This design was run with modified .lib files in place of the original ASAP7 PDK's. Gate delays, capacitances and power were changed (see the excerpt below), so these are not the results of the original ASAP7. The PDK's .lef, .gds and wire RC files are unchanged.

$ cat src/rtl/vasya_s27_bist_pkg.sv
// Shared types and constants for the s27 BIST controller: FSM state encoding,
// LFSR/MISR widths, MISR feedback polynomial, LFSR taps and the LFSR step function.
package vasya_s27_bist_pkg;

    typedef enum logic [1:0] {
        ST_IDLE = 2'd0,
        ST_RUN  = 2'd1,
        ST_DONE = 2'd2
    } state_t;

    localparam int              LFSR_W     = 4;
    localparam int              MISR_W     = 8;
    localparam int              CNT_W      = 8;
    localparam logic [MISR_W-1:0] MISR_POLY = 8'h1D;

    // Taps of the maximal-length x^4 + x^3 + 1 shift register.
    localparam int LFSR_TAP_HI = 3;
    localparam int LFSR_TAP_LO = 2;

    // One LFSR advance: shift left, feed back the XOR of the two taps.
    function automatic logic [LFSR_W-1:0] lfsr_next(input logic [LFSR_W-1:0] l);
        return {l[LFSR_W-2:0], l[LFSR_TAP_HI] ^ l[LFSR_TAP_LO]};
    endfunction

endpackage

$ cat src/rtl/vasya_s27_misr.sv
// 8-bit multiple-input signature register compacting the single-bit s27 response.
// clr zeroes the signature; en absorbs din on the rising edge.
module vasya_s27_misr
    import vasya_s27_bist_pkg::*;
(
    input  logic              CK,
    input  logic              RST,
    input  logic              clr,
    input  logic              en,
    input  logic              din,
    output logic [MISR_W-1:0] sig
);

    // Signature register: shift with polynomial feedback, XOR in the new response bit.
    always_ff @(posedge CK) begin
        // NOTE: sequential state is assigned with <= so every flop samples pre-edge values.
        if (RST || clr) begin
            sig <= '0;
        end else if (en) begin
            sig <= {sig[MISR_W-2:0], 1'b0}
                 ^ (sig[MISR_W-1] ? MISR_POLY : '0)
                 ^ {{(MISR_W-1){1'b0}}, din};
        end
    end

endmodule

$ cat src/rtl/vasya_s27_bist_ctrl.sv
// BIST controller for the s27 core: applies PATTERNS vectors from a 4-bit LFSR on
// G0..G3 and compacts G17 into an 8-bit MISR signature reported on SIG with DONE.
// Optional build macro VASYA_S27_BIST_GOLDEN_CMP_EN adds a PASS output comparing
// the final signature against GOLDEN.
module vasya_s27_bist_ctrl
    import vasya_s27_bist_pkg::*;
#(
    parameter int                PATTERNS = 15,
    parameter logic [LFSR_W-1:0] SEED     = 4'b0001,
    parameter logic [MISR_W-1:0] GOLDEN   = 8'h00
) (
    input  logic              CK,
    input  logic              RST,
    input  logic              START,
    input  logic              G17,
    output logic              G0,
    output logic              G1,
    output logic              G2,
    output logic              G3,
    output logic              BUSY,
    output logic              DONE,
    output logic [MISR_W-1:0] SIG
`ifdef VASYA_S27_BIST_GOLDEN_CMP_EN
    ,
    output logic              PASS
`endif
);

    localparam logic [CNT_W-1:0] LAST_CNT = CNT_W'(PATTERNS - 1);

    // An all-zero seed locks the LFSR; the counter limits the run length.
    if (SEED == '0) begin : g_bad_seed
        $error("vasya_s27_bist_ctrl: SEED must be non-zero");
    end
    if (PATTERNS < 1 || PATTERNS > 255) begin : g_bad_patterns
        $error("vasya_s27_bist_ctrl: PATTERNS must be within 1..255");
    end

    state_t              state_q, state_d;
    logic [LFSR_W-1:0]   lfsr_q;
    logic [CNT_W-1:0]    cnt_q;
    logic                load;
    logic                advance;
    logic                run;

    // State register; reset wins over any pending START.
    always_ff @(posedge CK) begin
        if (RST) state_q <= ST_IDLE;
        else     state_q <= state_d;
    end

    // Next-state decode plus the load/advance strobes for LFSR, counter and MISR.
    always_comb begin
        // NOTE: every output of this block gets a default first so no latch is inferred.
        state_d = state_q;
        load    = 1'b0;
        advance = 1'b0;
        unique case (state_q)
            ST_IDLE, ST_DONE: begin
                if (START) begin
                    state_d = ST_RUN;
                    load    = 1'b1;
                end
            end
            ST_RUN: begin
                advance = 1'b1;
                if (cnt_q == LAST_CNT) state_d = ST_DONE;
            end
            default: state_d = ST_IDLE;
        endcase
    end

    // Pattern generator and vector counter: reload on entry to RUN, step on each RUN edge.
    always_ff @(posedge CK) begin
        if (RST || load) begin
            lfsr_q <= SEED;
            cnt_q  <= '0;
        end else if (advance) begin
            lfsr_q <= lfsr_next(lfsr_q);
            cnt_q  <= cnt_q + 1'b1;
        end
    end

    vasya_s27_misr u_misr (
        .CK  (CK),
        .RST (RST),
        .clr (load),
        .en  (advance),
        .din (G17),
        .sig (SIG)
    );

    // Outputs are pure decodes of registered state, never of G17.
    always_comb begin
        run  = (state_q == ST_RUN);
        BUSY = run;
        DONE = (state_q == ST_DONE);
        G0   = run & lfsr_q[0];
        G1   = run & lfsr_q[1];
        G2   = run & lfsr_q[2];
        G3   = run & lfsr_q[3];
    end

`ifdef VASYA_S27_BIST_GOLDEN_CMP_EN
    // PASS rises and falls together with DONE, since both decode the same state flops.
    always_comb begin
        PASS = (state_q == ST_DONE) && (SIG == GOLDEN);
    end
`else
    // GOLDEN has no consumer in this build; fold it into a deliberately unused net.
    logic unused_golden;
    assign unused_golden = ^GOLDEN;
`endif

endmodule

$ cat config.mk
export PLATFORM = asap7
export DESIGN_NAME = vasya_s27_bist_ctrl
export DESIGN_NICKNAME = d
export VERILOG_FILES = /design/src/rtl/vasya_s27_bist_pkg.sv /design/src/rtl/vasya_s27_misr.sv /design/src/rtl/vasya_s27_bist_ctrl.sv
export SDC_FILE = /design/constraint.sdc
export NUM_CORES = 1
export LEC_CHECK = 0
export BC_NLDM_LIB_FILES = /design/modified/asap7sc7p5t_AO_RVT_FF_nldm_211120.lib /design/modified/asap7sc7p5t_INVBUF_RVT_FF_nldm_220122.lib /design/modified/asap7sc7p5t_OA_RVT_FF_nldm_211120.lib /design/modified/asap7sc7p5t_SIMPLE_RVT_FF_nldm_211120.lib /design/modified/asap7sc7p5t_SEQ_RVT_FF_nldm_220123.lib
export BUFFER_PORTS_ARGS = -buffer_cell BUFx3_ASAP7_75t_R
export CELL_PAD_IN_SITES_DETAIL_PLACEMENT = 0
export CELL_PAD_IN_SITES_GLOBAL_PLACEMENT = 2
export CORE_ASPECT_RATIO = 1.2
export CORE_MARGIN = 1.5
export CORE_UTILIZATION = 35
export CORNER = BC
export DETAILED_ROUTE_END_ITERATION = 8
export PLACE_DENSITY_LB_ADDON = 0.1
export SETUP_SLACK_MARGIN = 30.0
export SYNTH_ARGS = -nofsm -noshare
export SYNTH_HDL_FRONTEND = slang
export SYNTH_SLANG_ARGS = --single-unit
$ cat constraint.sdc
# times in ps, capacitances in fF
create_clock -name CK -period 140 [get_ports CK]
set_input_delay 28 -clock CK [delete_from_list [all_inputs] [get_ports CK]]
set_output_delay 28 -clock CK [all_outputs]
set_load 2 [all_outputs]
$ cat asap7_excerpts/config.mk
# Excerpt of asap7/config.mk
# The design's config.mk overrides what is set with ?=.
export DONT_USE_CELLS          = *x1p*_ASAP7* *xp*_ASAP7*
export DONT_USE_CELLS          += SDF* ICG*
export IO_PLACER_H             ?= M4
export IO_PLACER_V             ?= M5
export MIN_ROUTING_LAYER       ?= M2
export MIN_CLK_ROUTING_LAYER   ?= M4
export MAX_ROUTING_LAYER       ?= M7
$ cat asap7_excerpts/tech.lef
# Excerpt of asap7/lef/asap7_tech_1x_201209.lef
LAYER M2
  TYPE ROUTING ;
  DIRECTION HORIZONTAL ;
  WIDTH 0.018 ;
  PITCH 0.045 0.036 ;
END M2
LAYER M3
  TYPE ROUTING ;
  DIRECTION VERTICAL ;
  PITCH 0.036 ;
  WIDTH 0.018 ;
END M3
LAYER M4
  TYPE ROUTING ;
  DIRECTION HORIZONTAL ;
  PITCH 0.048 ;
  WIDTH 0.024 ;
END M4
LAYER M5
  TYPE ROUTING ;
  DIRECTION VERTICAL ;
  PITCH 0.048 ;
  WIDTH 0.024 ;
END M5
LAYER M6
  TYPE ROUTING ;
  DIRECTION HORIZONTAL ;
  PITCH 0.064 ;
  WIDTH 0.032 ;
END M6
LAYER M7
  TYPE ROUTING ;
  DIRECTION VERTICAL ;
  PITCH 0.064 ;
  WIDTH 0.032 ;
  TYPE ROUTING ;
  DIRECTION VERTICAL ;
END M7
# Excerpt of asap7/lef/asap7sc7p5t_28_R_1x_220121a.lef
SITE asap7sc7p5t
  CLASS CORE ;
  SIZE 0.054 BY 0.270 ;
END asap7sc7p5t
$ cat asap7_excerpts/setRC.tcl
# Excerpt of asap7/setRC.tcl
# Resistance in kohm and capacitance in fF, per um of wire. Final timing uses extracted values instead.
set_layer_rc -layer M2 -resistance 4.62311E-02 -capacitance 1.84542E-01
set_layer_rc -layer M3 -resistance 3.63251E-02 -capacitance 1.53955E-01
set_layer_rc -layer M4 -resistance 2.03083E-02 -capacitance 1.89434E-01
set_layer_rc -layer M5 -resistance 1.93005E-02 -capacitance 1.71593E-01
set_layer_rc -layer M6 -resistance 1.18619E-02 -capacitance 1.76146E-01
set_layer_rc -layer M7 -resistance 1.25311E-02 -capacitance 1.47030E-01
set_wire_rc -signal -resistance 3.23151E-02 -capacitance 1.73323E-01
set_wire_rc -clock -resistance 5.13971E-02 -capacitance 1.44549E-01
$ cat asap7_excerpts/modified/cells.lib
/* Modified .lib (not the original ASAP7 values) */
/* Excerpt of the modified library that the flow read. Cells: for some kinds of gate, the type with
   the most instances after synthesis (run 1). It also covers part of the worst setup path after
   layout (run 1). Some of that path's arcs have their delay table, with only the index points near
   the path's slews and loads. Further tables are examples, with their first few index points only.
   All files have the units and conditions of the first. Other cells, attributes and tables are
   omitted. */
/* /design/modified/asap7sc7p5t_AO_RVT_FF_nldm_211120.lib (modified) */
library (asap7sc7p5t_AO_RVT_FF_nldm_211120) {
  delay_model : table_lookup;
  capacitive_load_unit (1,ff);
  leakage_power_unit : "1pW";
  time_unit : "1ps";
  voltage_unit : "1V";
  nom_voltage : 0.77;
  lu_table_template (delay_template_7x7_x1) {
    variable_1 : input_net_transition;
    variable_2 : total_output_net_capacitance;
  }
  cell (AOI21x1_ASAP7_75t_R) {
    area : 0.11664;
    leakage_power () {
      value : 116.341;
    }
    pin (Y) {
      direction : output;
      function : "(!A1 * !B) + (!A2 * !B)";
      timing () {
        related_pin : "A1";
        timing_sense : negative_unate;
        timing_type : combinational;
        cell_rise (delay_template_7x7_x1) {
          index_1 ("5, 10");
          index_2 ("0.36, 0.72, 1.44");
          values ( \
            "3.34216, 3.92245, 5.0281", \
            "3.86868, 4.51378, 5.63858" \
          );
        }
      }
    }
    pin (A1) {
      direction : input;
      capacitance : 1.21499;
      rise_capacitance : 1.19881;
      fall_capacitance : 1.21499;
    }
    pin (A2) {
      direction : input;
      capacitance : 1.06797;
      rise_capacitance : 1.06706;
      fall_capacitance : 1.06797;
    }
    pin (B) {
      direction : input;
      capacitance : 1.21679;
      rise_capacitance : 1.21679;
      fall_capacitance : 1.21435;
    }
  }
}
/* /design/modified/asap7sc7p5t_INVBUF_RVT_FF_nldm_220122.lib (modified) */
library (asap7sc7p5t_INVBUF_RVT_FF_nldm_211120) {
  lu_table_template (delay_template_7x7_x1) {
    variable_1 : input_net_transition;
    variable_2 : total_output_net_capacitance;
  }
  cell (BUFx2_ASAP7_75t_R) {
    area : 0.0729;
    leakage_power () {
      value : 75.6714;
    }
    pin (Y) {
      direction : output;
      function : "A";
    }
    pin (A) {
      direction : input;
      capacitance : 0.588583;
      rise_capacitance : 0.588583;
      fall_capacitance : 0.58824;
    }
  }
  cell (BUFx6f_ASAP7_75t_R) {
    area : 0.1458;
    pin (Y) {
      direction : output;
      function : "A";
      timing () {
        related_pin : "A";
        timing_sense : positive_unate;
        timing_type : combinational;
        cell_rise (delay_template_7x7_x1) {
          index_1 ("10, 20");
          index_2 ("2.88, 5.76, 11.52");
          values ( \
            "8.80109, 9.96726, 11.9765", \
            "10.5504, 11.7301, 13.748" \
          );
        }
      }
    }
    pin (A) {
      direction : input;
      capacitance : 1.35982;
      rise_capacitance : 1.35982;
      fall_capacitance : 1.35621;
    }
  }
  cell (INVx1_ASAP7_75t_R) {
    area : 0.04374;
    leakage_power () {
      value : 35.5517;
    }
    pin (Y) {
      direction : output;
      function : "!A";
    }
    pin (A) {
      direction : input;
      capacitance : 0.64953;
      rise_capacitance : 0.649494;
      fall_capacitance : 0.64953;
    }
  }
  cell (INVx2_ASAP7_75t_R) {
    area : 0.05832;
    pin (Y) {
      direction : output;
      function : "!A";
      timing () {
        related_pin : "A";
        timing_sense : negative_unate;
        timing_type : combinational;
        cell_fall (delay_template_7x7_x1) {
          index_1 ("5, 10, 20");
          index_2 ("1.44, 2.88");
          values ( \
            "2.90827, 4.03287", \
            "3.63279, 5.00517", \
            "4.5681, 6.39967" \
          );
        }
      }
    }
    pin (A) {
      direction : input;
      capacitance : 1.25443;
      rise_capacitance : 1.25352;
      fall_capacitance : 1.25443;
    }
  }
}
/* /design/modified/asap7sc7p5t_OA_RVT_FF_nldm_211120.lib (modified) */
library (asap7sc7p5t_OA_RVT_FF_nldm_211120) {
  lu_table_template (delay_template_7x7_x1) {
    variable_1 : input_net_transition;
    variable_2 : total_output_net_capacitance;
  }
  power_lut_template (power_template_7x7_x1) {
    variable_1 : input_transition_time;
    variable_2 : total_output_net_capacitance;
  }
  cell (OA211x2_ASAP7_75t_R) {
    area : 0.11664;
    leakage_power () {
      value : 93.3895;
    }
    pin (Y) {
      direction : output;
      function : "(A1 * B * C) + (A2 * B * C)";
      timing () {
        related_pin : "A1";
        timing_sense : positive_unate;
        timing_type : combinational;
        cell_rise (delay_template_7x7_x1) {
          index_1 ("5, 10");
          index_2 ("1.44, 2.88, 5.76");
          values ( \
            "16.6487, 19.1294, 23.2265", \
            "17.8697, 20.268, 24.3849" \
          );
        }
      }
      internal_power () {
        related_pin : "C";
        when : "(!A1 * A2 * B)";
        rise_power (power_template_7x7_x1) {
          index_1 ("5, 10, 20");
          index_2 ("1.44, 2.88, 5.76");
          values ( \
            "0.217684, 0.223375, 0.232133", \
            "0.215665, 0.221163, 0.229998", \
            "0.21316, 0.217805, 0.220514" \
          );
        }
      }
    }
    pin (A1) {
      direction : input;
      capacitance : 0.546578;
      rise_capacitance : 0.542005;
      fall_capacitance : 0.546578;
    }
    pin (A2) {
      direction : input;
      capacitance : 0.576123;
      rise_capacitance : 0.575768;
      fall_capacitance : 0.576123;
    }
    pin (B) {
      direction : input;
      capacitance : 0.441387;
      rise_capacitance : 0.441387;
      fall_capacitance : 0.434594;
    }
    pin (C) {
      direction : input;
      capacitance : 0.451734;
      rise_capacitance : 0.451734;
      fall_capacitance : 0.443533;
    }
  }
}
/* /design/modified/asap7sc7p5t_SIMPLE_RVT_FF_nldm_211120.lib (modified) */
library (asap7sc7p5t_SIMPLE_RVT_FF_nldm_250407) {
  lu_table_template (delay_template_7x7) {
    variable_1 : input_net_transition;
    variable_2 : total_output_net_capacitance;
  }
  power_lut_template (power_template_7x7) {
    variable_1 : input_transition_time;
    variable_2 : total_output_net_capacitance;
  }
  cell (AND3x1_ASAP7_75t_R) {
    area : 0.08748;
    cell_leakage_power : 45.7824;
    leakage_power () {
      value : 45.7824;
    }
    pin (Y) {
      direction : output;
      function : "(A * B * C)";
      timing () {
        related_pin : "A";
        timing_sense : positive_unate;
        timing_type : combinational;
        cell_rise (delay_template_7x7) {
          index_1 ("5, 10, 20");
          index_2 ("0.72, 1.44, 2.88");
          values ( \
            "16.6758, 19.386, 24.0139", \
            "18.0052, 20.7004, 25.3211", \
            "20.6405, 23.3498, 27.985" \
          );
        }
      }
    }
    pin (A) {
      direction : input;
      capacitance : 0.705588;
      rise_capacitance : 0.704616;
      fall_capacitance : 0.705588;
    }
    pin (B) {
      direction : input;
      capacitance : 0.661443;
      rise_capacitance : 0.661443;
      fall_capacitance : 0.649378;
    }
    pin (C) {
      direction : input;
      capacitance : 0.69705;
      rise_capacitance : 0.69705;
      fall_capacitance : 0.684156;
    }
  }
  cell (NAND2x1_ASAP7_75t_R) {
    area : 0.08748;
    cell_leakage_power : 100.771;
    leakage_power () {
      value : 100.771;
    }
    pin (Y) {
      direction : output;
      function : "(!A) + (!B)";
    }
    pin (A) {
      direction : input;
      capacitance : 1.06819;
      rise_capacitance : 1.06819;
      fall_capacitance : 1.03486;
    }
    pin (B) {
      direction : input;
      capacitance : 1.06974;
      rise_capacitance : 1.06815;
      fall_capacitance : 1.06974;
    }
  }
  cell (NAND2x2_ASAP7_75t_R) {
    area : 0.1458;
    pin (Y) {
      direction : output;
      function : "(!A) + (!B)";
      timing () {
        related_pin : "A";
        timing_sense : negative_unate;
        timing_type : combinational;
        cell_rise (delay_template_7x7) {
          index_1 ("5, 10");
          index_2 ("2.88, 5.76, 11.52");
          values ( \
            "10.1087, 14.1818, 22.1901", \
            "11.8336, 15.9327, 23.9656" \
          );
        }
      }
    }
    pin (A) {
      direction : input;
      capacitance : 2.0781;
      rise_capacitance : 2.0781;
      fall_capacitance : 2.01583;
    }
    pin (B) {
      direction : input;
      capacitance : 2.19954;
      rise_capacitance : 2.19577;
      fall_capacitance : 2.19954;
    }
  }
  cell (NOR2x1_ASAP7_75t_R) {
    area : 0.08748;
    cell_leakage_power : 32.111;
    leakage_power () {
      value : 32.111;
    }
    pin (Y) {
      direction : output;
      function : "(!A * !B)";
    }
    pin (A) {
      direction : input;
      capacitance : 1.13302;
      rise_capacitance : 1.09486;
      fall_capacitance : 1.13302;
    }
    pin (B) {
      direction : input;
      capacitance : 1.14836;
      rise_capacitance : 1.14836;
      fall_capacitance : 1.14632;
    }
  }
  cell (NOR2x2_ASAP7_75t_R) {
    area : 0.1458;
    pin (Y) {
      direction : output;
      function : "(!A * !B)";
      timing () {
        related_pin : "B";
        timing_sense : negative_unate;
        timing_type : combinational;
        cell_fall (delay_template_7x7) {
          index_1 ("10, 20");
          index_2 ("1.44, 2.88");
          values ( \
            "6.84671, 8.72739", \
            "8.48824, 10.9754" \
          );
        }
      }
    }
    pin (A) {
      direction : input;
      capacitance : 2.19264;
      rise_capacitance : 2.12033;
      fall_capacitance : 2.19264;
    }
    pin (B) {
      direction : input;
      capacitance : 2.31564;
      rise_capacitance : 2.31564;
      fall_capacitance : 2.31125;
    }
  }
  cell (OR3x1_ASAP7_75t_R) {
    area : 0.08748;
    cell_leakage_power : 75.719;
    leakage_power () {
      value : 75.719;
    }
    pin (Y) {
      direction : output;
      function : "(A) + (B) + (C)";
      timing () {
        related_pin : "A";
        timing_sense : positive_unate;
        timing_type : combinational;
        cell_rise (delay_template_7x7) {
          index_1 ("5, 10, 20");
          index_2 ("0.72, 1.44");
          values ( \
            "8.78727, 10.6182", \
            "10.0251, 11.8584", \
            "11.716, 13.5756" \
          );
        }
      }
      internal_power () {
        related_pin : "C";
        rise_power (power_template_7x7) {
          index_1 ("5, 10, 20");
          index_2 ("0.72, 1.44, 2.88");
          values ( \
            "0.491005, 0.507073, 0.520262", \
            "0.478782, 0.491559, 0.506692", \
            "0.467316, 0.478741, 0.492823" \
          );
        }
      }
    }
    pin (A) {
      direction : input;
      capacitance : 0.549104;
      rise_capacitance : 0.549104;
      fall_capacitance : 0.548072;
    }
    pin (B) {
      direction : input;
      capacitance : 0.515077;
      rise_capacitance : 0.505226;
      fall_capacitance : 0.515077;
    }
    pin (C) {
      direction : input;
      capacitance : 0.542865;
      rise_capacitance : 0.531857;
      fall_capacitance : 0.542865;
    }
  }
  cell (XOR2x2_ASAP7_75t_R) {
    area : 0.16038;
    cell_leakage_power : 140.371;
    leakage_power () {
      value : 140.371;
    }
    pin (Y) {
      direction : output;
      function : "(A * !B) + (!A * B)";
      timing () {
        related_pin : "A";
        timing_sense : non_unate;
        timing_type : combinational;
        cell_rise (delay_template_7x7) {
          index_1 ("5, 10, 20");
          index_2 ("1.44, 2.88, 5.76");
          values ( \
            "15.9602, 17.7464, 20.7871", \
            "16.974, 18.7631, 21.8032", \
            "18.7372, 20.5278, 23.5698" \
          );
        }
      }
    }
    pin (A) {
      direction : input;
      capacitance : 1.19499;
      rise_capacitance : 1.10246;
      fall_capacitance : 1.19499;
    }
    pin (B) {
      direction : input;
      capacitance : 1.29809;
      rise_capacitance : 1.29809;
      fall_capacitance : 1.29024;
    }
  }
}
/* /design/modified/asap7sc7p5t_SEQ_RVT_FF_nldm_220123.lib (modified) */
library (asap7sc7p5t_SEQ_RVT_FF_nldm_220123) {
  lu_table_template (delay_template_7x7) {
    variable_1 : input_net_transition;
    variable_2 : total_output_net_capacitance;
  }
  power_lut_template (passive_power_template_7x1) {
    variable_1 : input_transition_time;
  }
  cell (DFFHQNx1_ASAP7_75t_R) {
    area : 0.2916;
    leakage_power () {
      value : 103.982;
    }
    pin (QN) {
      direction : output;
      function : "IQN";
      timing () {
        related_pin : "CLK";
        timing_sense : non_unate;
        timing_type : rising_edge;
        cell_rise (delay_template_7x7) {
          index_1 ("10, 20, 40");
          index_2 ("1.44, 2.88, 5.76");
          values ( \
            "26.6473, 30.4098, 36.7144", \
            "28.4452, 32.2028, 38.4943", \
            "31.0065, 34.7627, 41.0534" \
          );
        }
      }
    }
    pin (CLK) {
      direction : input;
      capacitance : 0.475029;
      rise_capacitance : 0.470879;
      fall_capacitance : 0.475029;
      internal_power () {
        when : "(!D * !QN)";
        fall_power (passive_power_template_7x1) {
          index_1 ("5, 10");
          values ( \
            "0.729938, 0.724046" \
          );
        }
      }
    }
    pin (D) {
      direction : input;
      capacitance : 0.565429;
      rise_capacitance : 0.565429;
      fall_capacitance : 0.563523;
    }
    ff (IQN,IQNN) {
      clocked_on : "CLK";
      next_state : "!D";
    }
  }
}
# results with the modified .lib
# Word level (Yosys, flattened, before mapping)
# Index checks and enable logic that the tools add are counted.
# word_totals
regBits,22
inputBits,4
output_inout_bits,14
word_cells,28
# classes
addsub,1
n_eq_ne,5
n_mux,7
n_bitwise,7
n_reduce_logical,4
# op_table
operator,count
adder 8 x 1 -> 8 bit (second input constant),1
equality test 8 x 4 -> 1 bit (second input constant),1
XOR 8 x 1 -> 8 bit,1
XOR 8 bit,1
2-to-1 mux 5 bit,1
bitwise AND 1 bit,4
2-to-1 mux 2 bit,2
case mux 2 bit (2 select lines),1
2-to-1 mux 1 bit,3
equality test 2 x 1 -> 1 bit (second input constant),1
equality test 2 bit (second input constant),1
zero test 2 bit,1
!= test 2 x 1 -> 1 bit (second input constant),1
!= test 2 bit (second input constant),1
AND reduction 2 bit,1
OR reduction 2 bit,1
logical OR 1 bit,1
XOR 1 bit,1

# Longest topological paths before layout
# Gate-level depths: netlist (run 1).
# depth
ltp_word,4
ltp_mapped,7
mapped_depth_nobuf,5

# By module
# Synthesis (run 1) repeated with hierarchy kept, for this count alone.
# hier_totals
cells_unflattened,113
area_unflattened_um2,15.134
# modules_own_cells
mod,instances,cells_per_inst,area_per_inst_um2,seq_area_each_um2
vasya_s27_bist_ctrl,1,72,9.550,4.082
vasya_s27_misr,1,41,5.584,2.333

# Worst setup path before layout (run 1)
# No wires, ideal clock.
# synth_path
path_kind,flip-flop to flip-flop
from,register cnt_q[0]
to,register cnt_q[5]
setup_time_ps,10.5
arrival_ps,120.0
slack_ps,9.5
stages_incl_launch_ff,5
period_less_slack_ps,130.5
cell_sequence,DFFHQNx1 -> OR4x2 -> OR4x1 -> NAND2x1 -> AND3x2
# synth_between
elab_chain_cells,1
# synth_lines
item,line,source
"start, declared",vasya_s27_bist_ctrl.sv:41,logic [CNT_W-1:0] cnt_q;
"start signal, assigned",vasya_s27_bist_ctrl.sv:80,cnt_q <= cnt_q + 1'b1;
adder 8 x 1 -> 8 bit,vasya_s27_bist_ctrl.sv:80,
# No other way between the ends.
# A chain may end at the register's enable or synchronous reset.

# Worst setup path in the final report (run 1)
# layout_path
from,register state_q[0]
to,output port G2
# layout_between
elab_chain_cells,2
# layout_lines
item,line,source
"start, declared",vasya_s27_bist_ctrl.sv:39,"state_t state_q, state_d;"
"start signal, assigned",vasya_s27_bist_ctrl.sv:49,else state_q <= state_d;
equality test 2 x 1 -> 1 bit,vasya_s27_bist_ctrl.sv:95,run = (state_q == ST_RUN);
bitwise AND 1 bit,vasya_s27_bist_ctrl.sv:100,G2 = run & lfsr_q[2];
"end, declared",vasya_s27_bist_ctrl.sv:18,"output logic G2,"
# No other way between the ends.

# Cells and area after synthesis (run 1), for the excerpt's cell types
# synth_cells_by_type
lib_cell,count,total_area_um2
DFFHQNx1,22,6.415
INVx1,13,0.569
OR3x1,10,0.875
OA211x2,9,1.050
NOR2x1,9,0.787
BUFx2,7,0.510
NAND2x1,6,0.525
XOR2x2,5,0.802
AND3x1,3,0.262
AOI21x1,2,0.233
NOR2x2,1,0.146
other types (11),24,2.581
all cells,111,14.755

# Cell delays on the worst setup path of the routed design (run 1)
# With extracted wires. A load is pins plus wire; the timer also models wire resistance, so a delay can differ from the table's value at that load.
# layout_launch
path_kind,flip-flop to output port
launch_clock_arrival_ps,22.9
# layout_path_arcs
lib_cell,arc,edges,wire_delay_in_ps,input_transition_ps,fanout,load_fF,cell_delay_ps,out_arrival_ps
DFFHQNx1,CLK->QN,rise->rise,0.0,17.2,2,2.09,29.6,52.5
INVx2,A->Y,rise->fall,0.1,14.8,2,2.77,5.4,58.1
NAND2x2,A->Y,fall->rise,0.2,7.0,4,4.26,12.4,70.7
BUFx6f,A->Y,rise->rise,0.9,19.4,5,9.39,12.4,84.1
NOR2x2,B->Y,rise->fall,1.3,10.4,2,1.54,7.0,92.4
BUFx3,A->Y,fall->fall,0.1,11.5,1,2.16,10.3,102.8
# layout_path_end
arrival_ps,103.0
required_time_ps,112.0
slack_ps,9.0

# results with the modified .lib
==> run summary, run 1 <==
Final min period -> 131 ps
Peak VDD IR -> 9180 µV
Max Transition Viols Final -> 0
Fin util -> 50.3%
Worst Path Max Fanout -> 5
Antenna cells -> 0
Total track usage -> 4.07%
Post-Syn Area per Cell -> 0.133 µm²
Post-synth top cells -> 22 x DFFHQNx1, 13 x INVx1, 10 x OR3x1, 9 x NOR2x1, 9 x OA211x2
First-pass GRT wire length -> 475 µm
Yosys top cell by area -> DFFHQNx1
Placement Cell Area -> 17.9 µm²
Area growth syn-to-layout -> 35.6%
RSZ-0062 raised after global routing -> true
Drt drc -> 0
CTS max path bufs -> 2
Share of cells above drive strength 1 -> 53.8%
Critical Path RT -> 112 ps
Top-count cell post-synth -> DFFHQNx1
FF+latch count, synth -> 22
Total number of vias -> 1049
Setup ws final -> 8.97 ps
Pwr per Cell Area -> 24300 nW/µm²
Design area -> 20.0 µm²
Tightest Pin Transition -> 49.2 ps
Placed cells -> 178
Max_cap viols -> 0
Pin count of the biggest net entering global routing -> 19
CTS buffer count -> 3
Status -> complete, no violations
Critical Path Sink Type -> output port
Die width -> 8.93 µm
Sum of negative setup slack -> 0 ps
Unique cell type count in the Yosys netlist -> 22
Cell Area, Synth -> 14.8 µm²
Fin crit share -> 93.6%
Sequential-to-total area share from yosys stat -> 43.5%
Clock Latency Late Sink -> 23 ps
Pre-antenna DRT Iters -> 2
Routed WL -> 275 µm
DR WL M4 -> 16 µm
Count of input and output buffers -> 17
Grt ovf -> 0
Ys flop type -> DFFHQNx1
F_max -> 7.63 GHz
Clock-pin slew on the worst setup and hold paths -> 17 ps
Iter 0 DRT Violations -> 20
Synth async-reset ratio -> 0%
Die ar. -> 90.3 µm²
Yosys top cell area share -> 43.5%
DR WL/cell -> 1.42 µm
Fin Hold WS -> 7.68 ps
Core ar. -> 39.7 µm²
Syn Inst Count -> 111
Initial Util -> 37.1%
Top-Level Pins -> 18
Critical setup path kind -> reg -> out
Filler cell count -> 228
Number of global-route vias before repair -> 1029
Post-route antenna net violation count -> 0
HP Class -> in -> reg
Yosys warns -> 1
Crit path launch type -> flip-flop
Hold Violations, Final -> 0
GPL Wtd Cong -> 0.481
P_leak -> 11.7 nW
Rows -> 25
M3 wire len -> 130 µm
Hold_buf cts -> 0
Slew margin rel. -> 84.6%
Total power -> 0.485 mW
Hpwl dp -> 192 µm
Dpl ws -> 10.5 ps
DRT M2 WL -> 118 µm
Final count of negative-setup-slack endpoints -> 0
Critical path arrival -> 103 ps
Layout Nets -> 149
Area contributors post-synth -> DFFHQNx1 43%, OA211x2 7.1%, OR3x1 5.9%
Die Height -> 10.1 µm
Vias per Instance -> 5.44
H-tree Lvls -> 1
Post-synth net total -> 115
Setup Skew -> 1.49 ps
Layout Cells excl Fill -> 193
Root buffer cell -> BUFx2
Sink Count -> 22
CTS tree -> built
-- power breakdown --
group / internal (mW) / switching [mW]
Clock: 0.0480 / 0.0656
Combinational: 0.0723 / 0.0444
Sequential: 0.248 / 0.00658
-- worst paths after layout --
check | cells past startpoint | end | slack [ps] | startpoint
max | 5 | G2 | 9 | state_q[0]$_SDFFE_PP0P_
min | 2 | state_q[1]$_SDFFE_PP0P_ | 8 | RST
max reg2reg | 4 | cnt_q[6]$_SDFFE_PP0P_ | 18 | cnt_q[2]$_SDFFE_PP0P_
min reg2reg | 2 | lfsr_q[0]$_SDFFE_PP1P_ | 37 | lfsr_q[0]$_SDFFE_PP1P_
-- cell type report --
type	instances	area, µm²	area share, %
multi-input combinational	69	7.73	38.6
clock buffer	3	0.219	1.09
inverter	13	0.671	3.35
timing repair buffer	36	3.50	17.5
sequential	22	6.43	32.1
tap	50	1.46	7.29
-- worst max-delay path, stage by stage, from the launching register on --
cell	delay, ps
DFFHQNx1	30
INVx2	5
NAND2x2	12
BUFx6f	12
NOR2x2	7
BUFx3	10
-- registers in the layout, summed over array words and instances (netlist names) --
signal      flops
cnt_q           8
lfsr_q          4
state_q         2
u_misr.sig      8
-- placed cells by master (no fill, tap or decap), drive strengths merged --
cell	count
AND2	2
AND3	5
AND5	1
AO21	2
AOI21	2
BUF	39
DFFHQN	22
INV	13
NAND2	6
NOR2	10
OA21	6
OA211	9
OAI21	3
OR2	1
OR3	10
OR4	4
OR5	1
XNOR2	2
XOR2	5
-- kinds of logic after synthesis --
| kind of cell | Yosys count | synth area share (%) |
|---|---|---|
| compound gates | 22 | 16.4 |
| xor+xnor | 7 | 7.61 |
| buf+inv | 20 | 7.31 |
| flops | 22 | 43.5 |
| simple gates | 40 | 25.2 |
-- routing by layer --
layer | share of wire, % | up-vias | GRT usage, %
M1 | - | 437 | -
M2 | 43 | 561 | 9.04
M3 | 47 | 39 | 7.94
M4 | 5.8 | 12 | 1.29
M5 | 2.9 | 0 | 1.45
M6 | 0 | 0 | 0
M7 | 0 | - | 0
-- repair_timing --
item,in CTS,in global routing
pin swaps,8,2
setup buffers,9,3
setup endpoints to repair,19,15
resized for setup,13,9
endpoints found under the hold margin,0,0
Power figures use the tool's default switching activity.
==> run 2: changes to the inputs <==
- CORE_UTILIZATION: 35 -> 36
- GPL_ROUTABILITY_DRIVEN: default -> 1
# results with the modified .lib
==> run 2 against run 1 <==
Effect of this change:
- first-iteration DRC count down 85%
- critical path type unchanged
- sequential cell count is the same
- total power rose by 12%
- largest power group unchanged
- hold slack got worse by 0.88 ps
- via count up 4.7%
- sequential power is essentially flat
- die area fell by 1.9%
- global-route usage decreased by 0.054 points
- cell count rose by 0.52%
- setup slack barely moved
==> run summary, run 2 (synthesis gave the netlist of run 1 again) <==
Status -> complete, no violations
Routed WL -> 281 µm
Slowest-stage cell, CP -> DFFHQNx1
Fin crit share -> 93.6%
Die width -> 8.84 µm
H-tree Lvls -> 1
Global Route M2 Usage -> 9.00%
Most used routing layer -> M2
WP buf/inv -> 3
First-pass GRT wire length -> 457 µm
Rows -> 25
DR WL/cell -> 1.45 µm
Clock-pin slew on the worst setup and hold paths -> 18 ps
Top cell family by delay on the critical path -> buffers and inverters
Clock Latency Late Sink -> 24 ps
Root buffer cell -> BUFx2
Antenna cells -> 0
Final count of negative-setup-slack endpoints -> 0
F_max -> 7.63 GHz
Setup Skew -> 2.54 ps
Tightest Pin Transition -> 33.8 ps
Final min period -> 131 ps
Hpwl dp -> 197 µm
Area growth syn-to-layout -> 34.5%
M4 Use GR -> 1.16%
Sum of negative setup slack -> 0 ps
Layout Nets -> 149
Top cell by count, worst path -> BUFx3
Critical Path Sink Type -> output port
M3 usage -> 7.88%
Layout Cells excl Fill -> 194
Worst Path Max Fanout -> 10
Setup ws final -> 9.00 ps
Initial Util -> 37.5%
Vias per Instance -> 5.66
Peak VDD IR -> 17600 µV
CTS buffer count -> 3
Total number of vias -> 1098
Crit path launch type -> flip-flop
Critical path arrival -> 103 ps
Pin count of the biggest net entering global routing -> 19
GPL Wtd Cong -> 0.479
Placed cells -> 179
Filler cell count -> 215
Share of cells above drive strength 1 -> 52.1%
Critical Path RT -> 112 ps
Commonest non-fill, non-tap cell in the layout -> BUFx3
Max_cap viols -> 0
Hold_buf cts -> 0
Top-Level Pins -> 18
Sink Count -> 22
RSZ-0062 raised after global routing -> true
Total track usage -> 4.01%
Max Transition Viols Final -> 0
Count of input and output buffers -> 17
Crit-path cells -> INVx1 -> BUFx3 -> AND2x2 -> BUFx3
Hold Violations, Final -> 0
Die ar. -> 88.6 µm²
Top Registers -> cnt_q x8, u_misr.sig x8, lfsr_q x4
Pwr per Cell Area -> 27300 nW/µm²
Critical setup path kind -> reg -> out
Slew margin rel. -> 89.4%
HP Class -> in -> reg
Commonest non-fill, non-tap cells in the layout -> 33 x BUFx3, 21 x DFFHQNx1, 13 x INVx1
Drt drc -> 0
Pre-antenna DRT Iters -> 2
CTS tree -> built
Grt ovf -> 0
Iter 0 DRT Violations -> 3
Post-route antenna net violation count -> 0
Die Height -> 10.0 µm
Worst path max stage delay -> 30 ps
Fin Hold WS -> 6.80 ps
Dpl ws -> 10.3 ps
P_leak -> 11.3 nW
CTS max path bufs -> 2
Core ar. -> 39.4 µm²
Number of global-route vias before repair -> 982
## run 2: report_power, final
part | leakage (nW) | internal (mW) | switching (mW)
logic | 8.53 | 0.0724 | 0.0442
clock network | 0.246 | 0.0994 | 0.0727
registers | 2.50 | 0.248 | 0.00536
total | 11.3 | 0.420 | 0.122
## run 2: through the flow
step                      instance area [µm²]  total power, mW  utilization, %
after global placement                   17.9            0.359            45.4
after CTS                                19.2            0.532            48.9
after detailed placement                 17.9            0.359            45.4
after global routing                     19.8            0.553            50.4
final                                    19.8            0.542            50.4
after floorplan                          14.8            0.329               -
## run 2: what timing repair did
action / 4_1_cts / 5_1_grt
pin swaps: 7 / 5
setup buffers: 5 / 6
endpoints found under the setup margin: 12 / 13
resized for setup: 7 / 1
hold endpoints to repair: 0 / 0
## run 2: cell type report
cell class                 instances  area [µm²]  area share [%]
multi-input combinational         69        7.73            38.9
sequential                        22        6.43            32.4
timing repair buffer              36        3.27            16.5
tap                               50        1.46            7.35
clock buffer                       4       0.394            1.98
inverter                          13       0.569            2.87
## run 2: final timing paths
check,endpoint,depth (start not counted),start,slack [ps]
max,DONE,4,state_q[1]$_SDFFE_PP0P_,9
min,state_q[1]$_SDFFE_PP0P_,2,RST,7
max reg2reg,cnt_q[5]$_SDFFE_PP0P_,4,cnt_q[1]$_SDFFE_PP0P_,18
min reg2reg,state_q[1]$_SDFFE_PP0P_,3,state_q[0]$_SDFFE_PP0P_,35
## run 2: layer usage
metal,share of wire (%),wire length [µm]
M7,0,0
M6,0,0
M5,2.1,6
M4,6.0,17
M3,49,138
M2,42,118
## run 2: worst register-to-register path, delay by kind of cell, from the launching register on
family	cells	stage delay [ps]
simple gates	4	90
flops	1	28
==> run 3: changes to the inputs <==
--- a/config.mk
+++ b/config.mk
@@ -17,2 +17,3 @@
 export GPL_ROUTABILITY_DRIVEN = 1
+export HOLD_SLACK_MARGIN = 2.0
 export PLACE_DENSITY_LB_ADDON = 0.1
@@ -21,2 +22,4 @@
 export SYNTH_HDL_FRONTEND = slang
+export SYNTH_HIERARCHICAL = 1
+export SYNTH_MINIMUM_KEEP_SIZE = 0
 export SYNTH_SLANG_ARGS = --single-unit
==> constraint.sdc (replaced) <==
# times in ps, capacitances in fF
create_clock -name CK -period 140 [get_ports CK]
set_input_delay 21 -clock CK [delete_from_list [all_inputs] [get_ports CK]]
set_output_delay 21 -clock CK [all_outputs]
set_load 2 [all_outputs]
# results with the modified .lib
==> run 3 against run 2 <==
Effect of this change:
- clock power shrank 27%
- critical path type unchanged
- count of clock-buffer cells in the layout shrank 1
- setup slack gained 6.2 ps
- core utilization grew 3.9 points
==> run summary, run 3 <==
Initial Util -> 38.1%
Status -> complete, no violations
Pwr per Cell Area -> 27400 nW/µm²
Number of global-route vias before repair -> 998
Die ar. -> 90.1 µm²
Clock Latency Late Sink -> 24 ps
Cell-internal power -> 0.439 mW
Critical Path RT -> 119 ps
Commonest non-fill, non-tap cell in the layout -> BUFx3
Slowest-stage cell, CP -> DFFHQNx2
Final count of negative-setup-slack endpoints -> 0
Top-count cell post-synth -> DFFHQNx1
Crit path launch type -> flip-flop
Combinational share of power -> 33.3%
Max Transition Viols Final -> 0
Layout Cells excl Fill -> 206
Cell Area, Synth -> 15.1 µm²
Levels on crit path -> 5
CP startpoint -> state_q[1]$_SDFFE_PP0P_
Antenna cells -> 0
HP Class -> in -> reg
Slew margin rel. -> 91.6%
Synth async-reset ratio -> 0%
Final min period -> 125 ps
Setup ws final -> 15.2 ps
Layout Nets -> 161
Routed WL -> 292 µm
Count of input and output buffers -> 17
Yosys warns -> 33
Post-route antenna net violation count -> 0
Post-Syn Area per Cell -> 0.134 µm²
Sequential-to-total area share from yosys stat -> 42.4%
Rows -> 25
Pre-antenna DRT Iters -> 2
Hold_buf cts -> 0
Post-synth net total -> 117
CTS max path bufs -> 2
Total number of vias -> 1106
GPL Wtd Cong -> 0.495
Filler cell count -> 222
M4 Use GR -> 1.71%
Placed cells -> 180
Hold Violations, Final -> 0
Ys flop type -> DFFHQNx1
Fin crit share -> 89.1%
Global Route M2 Usage -> 7.78%
Unique cell type count in the Yosys netlist -> 27
Top Registers -> cnt_q x8, u_misr/sig x8, lfsr_q x4
Commonest non-fill, non-tap cells in the layout -> 33 x BUFx3, 18 x DFFHQNx1, 13 x INVx1
Pin count of the biggest net entering global routing -> 19
Critical Path Sink Type -> output port
Area of the multi-input gates -> 8.02 µm²
Sink Count -> 22
Worst Path Max Fanout -> 4
DR WL/cell -> 1.42 µm
F_max -> 8.02 GHz
Core ar. -> 39.7 µm²
Critical setup path kind -> reg -> out
Worst path max stage delay -> 33 ps
Root buffer cell -> BUFx2
M3 usage -> 7.80%
Peak VDD IR -> 9910 µV
Crit-path cells -> BUFx6f -> NAND2x2 -> BUFx6f -> NOR2x2 -> BUFx3
R2R cell count -> 7
Clock-pin slew on the worst setup and hold paths -> 19 ps
Clock network fraction of total power -> 21.4%
Most used routing layer -> M3
Top cell by count, worst path -> BUFx6f
Reg-to-reg startpoint -> state_q[0]$_SDFFE_PP0P_
Top cell family by delay on the critical path -> flip-flops
Seq. cell area -> 6.47 µm²
Sum of negative setup slack -> 0 ps
H-tree Lvls -> 1
Seq pwr share -> 45.3%
Hpwl dp -> 191 µm
FF+latch count, synth -> 22
Setup crit end -> G2
Syn Inst Count -> 113
Drt drc -> 0
Yosys top cell by area -> DFFHQNx1
Dpl ws -> 11.7 ps
Fin Hold WS -> 9.75 ps
Tightest Pin Transition -> 26.9 ps
Setup Skew -> 1.90 ps
Die Height -> 10.1 µm
P_leak -> 13.4 nW
Iter 0 DRT Violations -> 19
Hold path cells -> 3
First-pass GRT wire length -> 449 µm
Grt ovf -> 0
RSZ-0062 raised after global routing -> true
Vias per Instance -> 5.37
Total track usage -> 3.88%
CTS tree -> built
Top-Level Pins -> 18
CTS buffer count -> 3
Max_cap viols -> 0
Die width -> 8.92 µm
NetSw -> 0.152 mW
Post-synth top cells -> 22 x DFFHQNx1, 16 x INVx1, 9 x NAND2x1, 9 x OA211x2, 7 x NOR2x1
R2R Path End -> cnt_q[0]$_SDFFE_PP0P_
WP buf/inv -> 3
Reg2Reg Setup Slack -> 18 ps
Critical path arrival -> 104 ps
Area growth syn-to-layout -> 42.6%
Share of cells above drive strength 1 -> 55.8%
Yosys top cell area share -> 42.4%
Sw frac -> 25.7%
Area contributors post-synth -> DFFHQNx1 42%, OA211x2 6.9%, NAND2x1 5.2%
## run 3: what timing repair did
item	in CTS	in global routing
setup endpoints to repair	16	26
setup buffers	13	7
cloned	0	2
pin swaps	5	6
resized for setup	21	9
## run 3: area by class of cell
class / count / area share, %
clock inverters: 1 / 0.338
flip-flops and latches: 22 / 30.0
clock buffers: 3 / 1.01
inverters: 16 / 3.65
well taps: 50 / 6.76
multi-input cells: 70 / 37.2
repair buffers: 44 / 21.1
## run 3: cell families (layout without fill, tap and decap cells)
kind of cell | count (synthesis) | after routing | share of synthesized area [%]
flops | 22 | 22 | 42.4
compound gates | 24 | 24 | 17.1
xor+xnor | 7 | 7 | 7.71
buf+inv | 21 | 64 | 8.57
simple gates | 39 | 39 | 24.3
## run 3: worst min-delay path by stage
stage                                 startpoint                      end  slack, ps
final                                      START   lfsr_q[0]$_SDFFE_PP1P_         10
after global routing                       START   lfsr_q[0]$_SDFFE_PP1P_          9
after CTS                                  START   lfsr_q[0]$_SDFFE_PP1P_          9
after detailed placement  lfsr_q[0]$_SDFFE_PP1P_   lfsr_q[0]$_SDFFE_PP1P_         34
after global placement    lfsr_q[0]$_SDFFE_PP1P_   lfsr_q[0]$_SDFFE_PP1P_         34
after floorplan                              RST  state_q[0]$_SDFFE_PP0P_         25
## run 3: per-layer routing
layer | part of all wire, % | vias to the layer above | routed length (µm)
M6 | 0 | 0 | 0
M3 | 50 | 57 | 145
M2 | 37 | 579 | 107
M1 | - | 456 | -
M5 | 4.8 | 0 | 14
M7 | 0 | - | 0
M4 | 8.2 | 14 | 24
## run 3: stage by stage
stage | utilization (%) | instance area (µm²) | total power [mW]
after detailed placement | 45.4 | 18.0 | 0.398
final | 54.3 | 21.6 | 0.591
after CTS | 51.4 | 20.4 | 0.564
after global placement | 45.4 | 18.0 | 0.398
after global routing | 54.3 | 21.6 | 0.607
after floorplan | - | 15.2 | 0.372
## run 3: power groups by stage
stage               combinational [mW]  clock [mW]  sequential (mW)
floorplan                       0.0975           0            0.275
global placement                 0.120           0            0.278
detailed placement               0.120           0            0.278
CTS                              0.166       0.130            0.268
global route                     0.204       0.135            0.268
finish                           0.197       0.126            0.267
## run 3: worst min-delay path, delay by kind of cell
family,cells,cell delay (ps)
AOI/OAI and AO/OA,2,14
buffers and inverters,1,8
